File: src/rtl/sram_req_adapter_pkg.sv
// Shared types and constants for the SRAM request adapter and its response FIFO.
package sram_req_adapter_pkg;

  localparam int DATA_W    = 64;
  localparam int BEN_W     = 8;
  localparam int RSP_DEPTH = 2;
  localparam int CNT_W     = $clog2(RSP_DEPTH + 1);

  typedef struct packed {
    logic [DATA_W-1:0] data;
    logic              wr;
    logic              err;
  } rsp_entry_t;

  // Writes and address errors carry no read data back to the requester.
  function automatic rsp_entry_t make_rsp(logic [DATA_W-1:0] rd_data, logic wr, logic err);
    rsp_entry_t e;
    e.data = (wr || err) ? '0 : rd_data;
    e.wr   = wr;
    e.err  = err;
    return e;
  endfunction

endpackage

File: src/rtl/sram_req_adapter_rsp_fifo.sv
// Two-entry response FIFO; push and pop may happen in the same cycle.
module sram_rsp_fifo
  import sram_req_adapter_pkg::*;
(
  input  logic             i_clk,
  input  logic             i_rst,
  input  logic             i_push,
  input  rsp_entry_t       i_push_entry,
  input  logic             i_pop,
  output rsp_entry_t       o_head,
  output logic [CNT_W-1:0] o_count
);

  localparam logic [CNT_W-1:0] FULL = CNT_W'(RSP_DEPTH);

  rsp_entry_t       r_mem [RSP_DEPTH];
  logic             r_wr_ptr;
  logic             r_rd_ptr;
  logic [CNT_W-1:0] r_count;

  logic w_pop;
  logic w_push;

  assign w_pop  = i_pop && (r_count != '0);
  assign w_push = i_push && ((r_count != FULL) || w_pop);

  always_ff @(posedge i_clk or posedge i_rst) begin
    if (i_rst) begin
      r_mem[0] <= '0;
      r_mem[1] <= '0;
      r_wr_ptr <= 1'b0;
      r_rd_ptr <= 1'b0;
      r_count  <= '0;
    end else begin
      if (w_push) begin
        r_mem[r_wr_ptr] <= i_push_entry;
        r_wr_ptr        <= ~r_wr_ptr;
      end
      if (w_pop) begin
        r_rd_ptr <= ~r_rd_ptr;
      end
      case ({w_push, w_pop})
        2'b10:   r_count <= r_count + 1'b1;
        2'b01:   r_count <= r_count - 1'b1;
        default: r_count <= r_count;
      endcase
    end
  end

  assign o_head  = r_mem[r_rd_ptr];
  assign o_count = r_count;

endmodule

File: src/rtl/sram_req_adapter.sv
// Valid/ready front end for a 1-cycle-latency SRAM with an in-order 2-entry response buffer.
// Optional address bounds check: define SRAM_REQ_ADAPTER_BOUNDS_CHK_EN.
module sram_req_adapter
  import sram_req_adapter_pkg::*;
#(
  parameter int ADDR_WIDTH = 10,
  parameter int DATA_DEPTH = 1024
) (
  input  logic                  Clk_CI,
  input  logic                  Rst_RI,

  input  logic                  ReqValid_SI,
  output logic                  ReqReady_SO,
  input  logic                  ReqWrEn_SI,
  input  logic [BEN_W-1:0]      ReqBEn_SI,
  input  logic [ADDR_WIDTH-1:0] ReqAddr_DI,
  input  logic [DATA_W-1:0]     ReqWrData_DI,

  output logic                  RspValid_SO,
  input  logic                  RspReady_SI,
  output logic [DATA_W-1:0]     RspRdData_DO,
  output logic                  RspWr_SO,
  output logic                  RspErr_SO,

  output logic                  CSel_SO,
  output logic                  WrEn_SO,
  output logic [BEN_W-1:0]      BEn_SO,
  output logic [ADDR_WIDTH-1:0] Addr_DO,
  output logic [DATA_W-1:0]     WrData_DO,
  input  logic [DATA_W-1:0]     RdData_DI
);

  if (DATA_DEPTH > (1 << ADDR_WIDTH)) begin : g_bad_depth
    $error("DATA_DEPTH must not exceed 2**ADDR_WIDTH");
  end

  logic             r_inflight;
  logic             r_if_wr;
  logic             r_if_err;

  logic             w_accept;
  logic             w_addr_ok;
  logic             w_pop;
  logic [2:0]       w_credit;
  logic [CNT_W-1:0] w_fifo_count;
  rsp_entry_t       w_push_entry;
  rsp_entry_t       w_head;

`ifdef SRAM_REQ_ADAPTER_BOUNDS_CHK_EN
  localparam logic [ADDR_WIDTH:0] DEPTH_L = (ADDR_WIDTH + 1)'(DATA_DEPTH);
  assign w_addr_ok = ({1'b0, ReqAddr_DI} < DEPTH_L);
`else
  assign w_addr_ok = 1'b1;
`endif

  // Outstanding = in flight + buffered; a same-cycle pop frees a slot for this cycle's accept.
  assign w_pop       = RspValid_SO && RspReady_SI;
  assign w_credit    = {2'b00, r_inflight} + {1'b0, w_fifo_count} - {2'b00, w_pop};
  assign ReqReady_SO = !Rst_RI && (w_credit < 3'd2);
  assign w_accept    = ReqValid_SI && ReqReady_SO;

  assign CSel_SO   = w_accept && w_addr_ok;
  assign WrEn_SO   = CSel_SO && ReqWrEn_SI;
  assign BEn_SO    = CSel_SO ? ReqBEn_SI : '0;
  assign Addr_DO   = Rst_RI ? '0 : ReqAddr_DI;
  assign WrData_DO = Rst_RI ? '0 : ReqWrData_DI;

  always_ff @(posedge Clk_CI or posedge Rst_RI) begin
    if (Rst_RI) begin
      r_inflight <= 1'b0;
      r_if_wr    <= 1'b0;
      r_if_err   <= 1'b0;
    end else begin
      r_inflight <= w_accept;
      if (w_accept) begin
        r_if_wr  <= ReqWrEn_SI;
        r_if_err <= !w_addr_ok;
      end
    end
  end

  assign w_push_entry = make_rsp(RdData_DI, r_if_wr, r_if_err);

  sram_rsp_fifo u_rsp_fifo (
    .i_clk        (Clk_CI),
    .i_rst        (Rst_RI),
    .i_push       (r_inflight),
    .i_push_entry (w_push_entry),
    .i_pop        (w_pop),
    .o_head       (w_head),
    .o_count      (w_fifo_count)
  );

  // Without the bounds check the stored err bit is always 0, so RspErr_SO stays 0.
  assign RspValid_SO  = !Rst_RI && (w_fifo_count != '0);
  assign RspRdData_DO = RspValid_SO ? w_head.data : '0;
  assign RspWr_SO     = RspValid_SO && w_head.wr;
  assign RspErr_SO    = RspValid_SO && w_head.err;

endmodule

File: config.mk
export PLATFORM = asap7
export DESIGN_NAME = sram_req_adapter
export DESIGN_NICKNAME = d
export VERILOG_FILES = /design/src/rtl/sram_req_adapter_pkg.sv /design/src/rtl/sram_req_adapter_rsp_fifo.sv /design/src/rtl/sram_req_adapter.sv
export SDC_FILE = /design/constraint.sdc
export NUM_CORES = 1
export LEC_CHECK = 0
export ABC_AREA = 1
export BUFFER_PORTS_ARGS = -buffer_cell BUFx3_ASAP7_75t_R
export CORE_MARGIN = 2.5
export CORE_UTILIZATION = 30
export CORNER = TC
export DETAILED_ROUTE_END_ITERATION = 7
export GPL_ROUTABILITY_DRIVEN = 0
export SYNTH_ARGS = -nofsm -noshare
export SYNTH_HDL_FRONTEND = slang
export SYNTH_SLANG_ARGS = --single-unit
File: constraint.sdc
# times in ps, capacitances in fF
create_clock -name Clk_CI -period 620 [get_ports Clk_CI]
set_clock_uncertainty 5 [all_clocks]
set_input_delay 124 -clock Clk_CI [delete_from_list [all_inputs] [get_ports Clk_CI]]
set_output_delay 124 -clock Clk_CI [all_outputs]
set_load 1 [all_outputs]
; ---- After elaboration in Yosys (flattened, before gate mapping)
; Index checks and enable logic that the tools add are counted.
[totals]
register_bits = 138
output_inout_bits = 152
wordCells = 52
[op_classes]
n_addsub = 4
magnitude_cmp = 4
eq_ne = 3
muxes = 12
bitwise_logic = 4
reduce_logical = 14
[ops]
columns = cell, n
row1 = $mux W66, 4
row2 = $mux W64, 3
row3 = $bwmux W132, 1
row4 = $demux W66 S1, 1
row5 = $logic_and A1 B1 Y1, 10
row6 = $mux W10, 1
row7 = $mux W8, 1
row8 = $ge A2 B2 Y1 const B, 2
row9 = $not A1 Y2, 2
row10 = $pmux W2 S2, 1
row11 = $reduce_bool A2 Y1, 2
row12 = $add A1 B2 Y3, 1
row13 = $lt A3 B2 Y1 const B, 1
row14 = $sub A3 B1 Y3, 1
row15 = $add A2 B1 Y2 const B, 1
row16 = $eq A2 B1 Y1 const B, 1
row17 = $eq A2 B2 Y1 const B, 1
row18 = $lt A2 B1 Y1 const B, 1
row19 = $ne A2 B2 Y1 const B, 1
row20 = $not A1 Y1, 2
row21 = $sub A2 B1 Y2 const B, 1
row22 = $logic_not A1 Y1, 1
row23 = $logic_or A1 B1 Y1, 1

; ---- Logic depth before layout (Yosys ltp)
; Gate-level depths: netlist of the first run.
[depth]
word_depth = 8
depth_mapped = 10
depth_no_buf = 7

; ---- Cells and area by module
; From an unflattened synthesis of the first run, not the netlist that was laid out.
[hier_totals]
cells_unflattened = 1004
hier_area_um2 = 126.336
[modules_own_cells]
columns = module, n_inst, cells_each, area_per_inst_um2, seq_area_each_um2
row1 = sram_rsp_fifo, 1, 743, 102.672, 51.555
row2 = sram_req_adapter, 1, 261, 23.663, 0.758

; ---- Least setup slack after synthesis of the first run
; OpenSTA, ideal clock, no wires.
[synth_timing]
kind = input-to-output
startpoint = input port Rst_RI
endpoint = output port WrData_DO[54]
t_arrival_ps = 437.5
required_time_ps = 491.0
slack_ps = 53.5
stages = 3
path_buffers = 1
cell_sequence = INVx1 BUFx2 AND2x2
[synth_via]
elab_chain_cells = 1
[synth_lines]
columns = element, line
row1 = start: declaration, sram_req_adapter.sv:10  ; input logic Rst_RI,
row2 = $mux W64, sram_req_adapter.sv:66  ; assign WrData_DO = Rst_RI ? '0 : ReqWrData_DI;
row3 = end: declaration, sram_req_adapter.sv:29  ; output logic [DATA_W-1:0] WrData_DO,
; Every way passes these cells.

; ---- Worst setup path in the final report of the first run
[layout_timing]
startpoint = register u_rsp_fifo.r_count[0], in the netlist u_rsp_fifo.o_count[0]
endpoint = output port RspRdData_DO[35]
[layout_via]
elab_chain_cells = 3
[layout_lines]
columns = element, line
row1 = start: declaration, sram_req_adapter_rsp_fifo.sv:19  ; logic [CNT_W-1:0] r_count;
row2 = start signal: assignment, sram_req_adapter_rsp_fifo.sv:43  ; 2'b10: r_count <= r_count + 1'b1;
row3 = start signal: assignment, sram_req_adapter_rsp_fifo.sv:44  ; 2'b01: r_count <= r_count - 1'b1;
row4 = start signal: assignment, sram_req_adapter_rsp_fifo.sv:45  ; default: r_count <= r_count;
row5 = $reduce_bool A2 Y1, sram_req_adapter.sv:95  ; assign RspValid_SO = !Rst_RI && (w_fifo_count != '0);
row6 = $logic_and A1 B1 Y1, sram_req_adapter.sv:95
row7 = $mux W64, sram_req_adapter.sv:96  ; assign RspRdData_DO = RspValid_SO ? w_head.data : '0;
row8 = end: declaration, sram_req_adapter.sv:21  ; output logic [DATA_W-1:0] RspRdData_DO,
; Every way passes these cells.

==> results of run 1 <==
state kept, by name (all words and copies together), names as in the netlist:
register / cells
r_inflight: 1
u_rsp_fifo.o_count: 2
u_rsp_fifo.r_mem: 130
u_rsp_fifo.r_rd_ptr: 1
r_if_wr: 1
u_rsp_fifo.r_wr_ptr: 1
cell type report:
cell class,count,share of cell area (%)
clock inverter,9,0.953
inverter,78,2.18
timing repair buffer,316,17.5
clock buffer,23,2.76
sequential,136,32.1
multi-input combinational,627,38.1
tap,148,2.69
tie,137,3.73
cells in the mapped netlist:
master and count:
XOR2x2 3, AND2x2 74, DFFASRHQNx1 136, BUFx4f 4
OA21x2 4, AND3x1 8, NAND2x2 1, NAND3x1 2
AOI21x1 5, AO31x2 1, NOR2x1 132, OAI21x1 193
NAND2x1 75, BUFx2 70, AO21x1 129, BUFx3 6
TIELOx1 1, INVx1 78, BUFx6f 3, TIEHIx1 1
metrics by stage:
step	total power, mW	area, µm²	hold WS [ps]	setup slack [ps]
finish	1.60	161	56.3	101
global route	1.67	161	50.1	83.7
CTS	1.62	161	52.7	103
detailed placement	1.35	155	64.4	142
global placement	1.34	155	64.2	149
floorplan	1.16	129	62.7	53.5
critical path: cells and delay by family, from the launching register on:
family	cells	cell delay (ps)
buf+inv	3	107
flops	1	82
compound gates	2	73
per-layer routing:
layer / wire (µm) / vias up / part of all wire [%]
M1: - / 3606 / -
M2: 1300 / 5272 / 35
M3: 1690 / 573 / 46
M4: 312 / 283 / 8.4
M5: 402 / 0 / 11
M6: 0 / 0 / 0
M7: 0 / - / 0
report_power, final:
part / leakage [nW] / total, mW / internal [mW] / switching [mW]
Sequential: 23.1 / 0.524 / 0.430 / 0.0943
Clock: 7.68 / 0.271 / 0.155 / 0.116
Combinational: 86.4 / 0.805 / 0.334 / 0.471
cell families after synthesis:
family	synth area share, %
other	0.0712
AND/OR/NAND/NOR	21.0
flip-flops	42.0
buffers and inverters	8.09
AO/OA/AOI/OAI	28.5
XOR/XNOR	0.392
layout by cell type (no fill, tap or decap), drive strengths merged:
cell	instances
XOR2	3
AO21	129
AND2	74
NAND2	76
TIELO	1
INV	84
NAND3	2
AND3	8
DFFASRHQN	136
TIEHI	136
CKINVDC	3
AOI21	5
AO31	1
OA21	4
NOR2	132
OAI21	193
BUF	339
worst paths after layout:
check	end	slack, ps	depth (start not counted)
max reg2reg	u_rsp_fifo.r_mem[36]$_DFFE_PP0P_	238	6
max in group asynchronous	u_rsp_fifo.r_mem[84]$_DFFE_PP0P_	386	4
min reg2reg	u_rsp_fifo.r_mem[56]$_DFFE_PP0P_	64	2
min	u_rsp_fifo.r_mem[8]$_DFFE_PP0P_	56	3
max	RspRdData_DO[35]	101	5
min in group asynchronous	u_rsp_fifo.o_count[0]$_DFFE_PP0P_	67	3
==> results.sh, run 1 <==
export IMPL_min_from="RdData_DI[6]"
export IMPL_final_seq_area_um2=51.6
export IMPL_grtUsageTotal_pct=6.90
export IMPL_grt_pass1_vias=9245
export IMPL_syn_to_final_growth_pct=30.8
export IMPL_tightest_slew_ps=287
export IMPL_slowest_stage="DFFASRHQNx1"
export IMPL_yosys_register_bits=136
export IMPL_cts_buffers=17
export IMPL_path_max_fanout=33
export IMPL_synthTopCellsByArea="DFFASRHQNx1 (42%), OAI21x1 (18%), NOR2x1 (9.4%)"
export IMPL_status="finished, final reports clean"
export IMPL_nFillCells=2081
export IMPL_ir_drop_uv=2800
export IMPL_start_util_pct=30.4
export IMPL_worst_path_most_repeated_cell="BUFx3"
export IMPL_drv_slew=0
export IMPL_die_h_um=25.2
export IMPL_portBuffers=301
export IMPL_dp_cells=1442
export IMPL_required_ps=491
export IMPL_cts_setup_buffers=0
export IMPL_utilization_pct=39.8
export IMPL_hold_class="in2reg"
export IMPL_fin_tns_setup_ps=0
export IMPL_hold_viol_final=0
export IMPL_busiest_layer="M2"
export IMPL_grt_pass1_wl_um=5570
export IMPL_wl_per_cell_um=2.51
export IMPL_crit_reg2reg_launch="u_rsp_fifo.o_count[0]$_DFFE_PP0P_"
export IMPL_clk_pin_slew_ps=17
export IMPL_nets=1464
export IMPL_synth_top_area_share_pct=42.0
export IMPL_grt_overflow_total=0
export IMPL_path_cells="AOI21x1, BUFx3, OAI21x1, INVx1, BUFx3"
export IMPL_drv_cap=0
export IMPL_syn_instance_count=926
export IMPL_diodes=0
export IMPL_root_buffer="BUFx4"
export IMPL_arrival_ps=390
export IMPL_drt_iter0_drc=161
export IMPL_yosysTopAreaCell="DFFASRHQNx1"
export IMPL_grt_max_degree=170
export IMPL_fp_coreArea_um2=404
export IMPL_yosysWarnings=1
export IMPL_clockBufferDepth=2
export IMPL_cts_num_sinks=136
export IMPL_cp_start_kind="register"
export IMPL_clk_latency_ps=84
export IMPL_multi_input_area_um2=61.3
export IMPL_htreeDepth=4
export IMPL_fin_crit_sh_pct=83.8
export IMPL_drt_pass1_iter_count=3
export IMPL_grt_use_m3_pct=13.0
export IMPL_ant_nets=0
export IMPL_via_count=9734
export IMPL_ys_types=20
export IMPL_post_drt_via_cell_ratio=6.60
export IMPL_endpoint_kind="primary output"
export IMPL_drcViolationCount=0
export IMPL_cts_tree="done"
export IMPL_final_min_clock_period_ps=519
export IMPL_cp_startpoint="u_rsp_fifo.o_count[0]$_DFFE_PP0P_"
export IMPL_syn_area_per_cell_um2=0.133
export IMPL_slowest_delay_ps=82
export IMPL_finalNonFillerCells=1474
export IMPL_syn_area_um2=123
export IMPL_yosysSeqAreaShare_pct=42.0
export IMPL_cts_hold_buf=0
export IMPL_gr_usage_m2_pct=14.0
export IMPL_grtUsagem4_pct=2.60
export IMPL_rows=74
export IMPL_rsz0062_at_grt="false"
export IMPL_die_x_um=25.2
export IMPL_wirelength_um=3710
export IMPL_slew_limit_headroom_pct=10.3
export IMPL_dp_hpwl_um=2650
export IMPL_p_per_area_mw_per_mm2=9960
export IMPL_critical_path_class="reg2out"
export IMPL_setup_viol=0
export IMPL_dieArea_um2=637
export IMPL_fmax_mhz=1930
export IMPL_layout_drive_gt1_share_pct=32.7
export IMPL_p_leak_nw=117
export IMPL_io_pins=303
export IMPL_cts_repair_resized=0
Note: power is estimated with default switching activity, not from simulation.
==> run 2, diff against run 1 <==
--- a/config.mk
+++ b/config.mk
@@ -5,7 +5,7 @@
 export SDC_FILE = /design/constraint.sdc
 export NUM_CORES = 1
 export LEC_CHECK = 0
-export ABC_AREA = 1
+export ABC_AREA = 0
 export BUFFER_PORTS_ARGS = -buffer_cell BUFx3_ASAP7_75t_R
 export CORE_MARGIN = 2.5
 export CORE_UTILIZATION = 30
==> constraint.sdc (replaced) <==
# times in ps, capacitances in fF
create_clock -name Clk_CI -period 490 [get_ports Clk_CI]
set_clock_uncertainty 5 [all_clocks]
set_input_delay 98 -clock Clk_CI [delete_from_list [all_inputs] [get_ports Clk_CI]]
set_output_delay 98 -clock Clk_CI [all_outputs]
set_load 1 [all_outputs]
==> results.sh, run 2 <==
export IMPL_status="finished, final reports clean"
export IMPL_utilization_pct=39.7
export IMPL_fp_coreArea_um2=394
export IMPL_drt_iter0_drc=208
export IMPL_drv_cap=0
export IMPL_synth_comb_area_leader="simple AND/OR/NAND/NOR gates"
export IMPL_crit_cells=5
export IMPL_regMostFlops="u_rsp_fifo.r_mem"
export IMPL_arrival_ps=371
export IMPL_cts_num_sinks=136
export IMPL_grt_pass1_vias=9080
export IMPL_critical_path_class="reg2out"
export IMPL_path_cells="INVx1, OA21x2, BUFx6f, OA211x2, BUFx3"
export IMPL_holdPathStages=2
export IMPL_mostFrequentLayoutCells="BUFx3 (311), DFFASRHQNx1 (136), TIEHIx1 (136)"
export IMPL_portBuffers=301
export IMPL_endpoint_kind="primary output"
export IMPL_m4_length_um=725
export IMPL_m2_length_um=1270
export IMPL_wirelength_um=3730
export IMPL_yosys_register_bits=136
export IMPL_r2r_setup_slack_ps=121
export IMPL_clk_latency_ps=87
export IMPL_wl_per_cell_um=2.64
export IMPL_dp_hpwl_um=2700
export IMPL_tightest_slew_ps=316
export IMPL_hold_viol_final=0
export IMPL_synth_compound_area_share_pct=19.7
export IMPL_p_leak_nw=126
export IMPL_final_min_clock_period_ps=474
export IMPL_htreeDepth=4
export IMPL_ir_drop_uv=2730
export IMPL_hold_class="in2reg"
export IMPL_path_max_fanout=29
export IMPL_die_x_um=25.1
export IMPL_reg2regPathDepth=5
export IMPL_dr_wl_m3_um=1500
export IMPL_diodes=0
export IMPL_cp_start_kind="register"
export IMPL_grtUsageTotal_pct=7.04
export IMPL_cts_tree="done"
export IMPL_rows=73
export IMPL_ant_nets=0
export IMPL_ys_types=21
export IMPL_post_drt_via_cell_ratio=6.97
export IMPL_clk_pin_slew_ps=20
export IMPL_synth_flop_cell="DFFASRHQNx1"
export IMPL_slowest_stage="DFFASRHQNx1"
export IMPL_drt_pass1_iter_count=3
export IMPL_layout_commonest_cell="BUFx3"
export IMPL_fmax_mhz=2110
export IMPL_path_delay_family="compound AO/OA/AOI/OAI gates"
export IMPL_yosysTopAreaCell="DFFASRHQNx1"
export IMPL_die_h_um=25.1
export IMPL_nets=1403
export IMPL_cts_hold_buf=0
export IMPL_synthXorXnorAreaFrac_pct=0.133
export IMPL_async_flop_share_pct=100
export IMPL_rsz0062_at_grt="false"
export IMPL_crit_buf_inv=3
export IMPL_syn_instance_count=874
export IMPL_largest_reg_flops=130
export IMPL_io_pins=303
export IMPL_fin_crit_sh_pct=96.6
export IMPL_cts_repair_resized=0
export IMPL_p_per_area_mw_per_mm2=10000
export IMPL_dieArea_um2=628
export IMPL_setup_viol=0
export IMPL_drcViolationCount=0
export IMPL_start_util_pct=30.7
export IMPL_cts_setup_buffers=0
export IMPL_yosysWarnings=1
export IMPL_syn_area_per_cell_um2=0.138
export IMPL_required_ps=387
export IMPL_synth_top_area_share_pct=42.7
export IMPL_layout_drive_gt1_share_pct=40.2
export IMPL_synth_most_common_cell="DFFASRHQNx1"
export IMPL_clockBufferDepth=2
export IMPL_grt_max_degree=100
export IMPL_syn_area_um2=121
export IMPL_synthTopCellsByArea="DFFASRHQNx1 (43%), OAI21x1 (12%), OR4x1 (11%)"
export IMPL_fin_tns_setup_ps=0
export IMPL_drv_slew=0
export IMPL_synth_common_cells="DFFASRHQNx1 (136), NAND2x1 (131), OR4x1 (131)"
export IMPL_syn_to_final_growth_pct=29.5
export IMPL_slowest_delay_ps=75
export IMPL_via_count=9837
export IMPL_grt_overflow_total=0
export IMPL_root_buffer="BUFx4"
export IMPL_total_power_mw=1.57
export IMPL_grt_pass1_wl_um=5500
export IMPL_cts_buffers=17
export IMPL_yosysSeqAreaShare_pct=42.7
export IMPL_yosys_area_share_simple_pct=27.6
export IMPL_slew_limit_headroom_pct=1.25
export IMPL_synth_fa_ha_area_share_pct=0
-- run 2: changes by cell type after synthesis, sizes merged, moves of 4 or more --
cell / before / now
OR4: 0 / 131
NOR2: 132 / 2
AO21: 129 / 5
OA211: 0 / 67
OAI21: 193 / 128
NAND2: 76 / 131
BUF: 83 / 98
AOI21: 5 / 0
INV: 78 / 74
-- run 2: cells by family after synthesis --
| logic type | after synthesis |
|---|---|
| xor+xnor | 1 |
| other cells | 2 |
| buf+inv | 172 |
| compound gates | 206 |
| flops | 136 |
| simple gates | 357 |
-- run 2: final cells by class --
class,instances,area (µm²)
Clock buffer,21,4.13
Clock inverter,11,1.06
Fill cell,2002,237
Inverter,74,3.31
Multi-Input combinational cell,564,57.2
Sequential cell,136,51.6
Tap cell,146,4.26
Tie cell,137,5.99
Timing Repair Buffer,322,28.9
-- run 2: path summary, 6_finish.rpt --
check | startpoint | to
min reg2reg | u_rsp_fifo.r_mem[23]$_DFFE_PP0P_ | u_rsp_fifo.r_mem[23]$_DFFE_PP0P_
max | u_rsp_fifo.o_count[0]$_DFFE_PP0P_ | RspRdData_DO[13]
max reg2reg | u_rsp_fifo.o_count[1]$_DFFE_PP0P_ | u_rsp_fifo.r_mem[42]$_DFFE_PP0P_
max in group asynchronous | Rst_RI | u_rsp_fifo.r_mem[44]$_DFFE_PP0P_
min | ReqWrEn_SI | r_if_wr$_DFFE_PP0P_
min in group asynchronous | Rst_RI | r_inflight$_DFF_PP0_
-- run 2: report_power, final --
part / internal (mW) / switching (mW)
logic: 0.285 / 0.343
clock network: 0.185 / 0.148
registers: 0.482 / 0.126
-- run 2: stage by stage --
step,instance area [µm²],instances,setup WS [ps],hold slack (ps)
final,156,1411,16.5,27.6
after global routing,156,1411,2.33,21.2
after CTS,156,1411,21.8,24.7
after detailed placement,151,1379,78.9,51.5
after global placement,151,1379,81.1,51.1
after floorplan,127,1009,30.3,49.8
-- run 2: metal layers --
layer	track usage (%)	vias up
M2	14.0	5359
M1	-	3629
M6	0	0
M5	2.82	2
M4	6.54	142
M3	11.8	705
M7	0	-
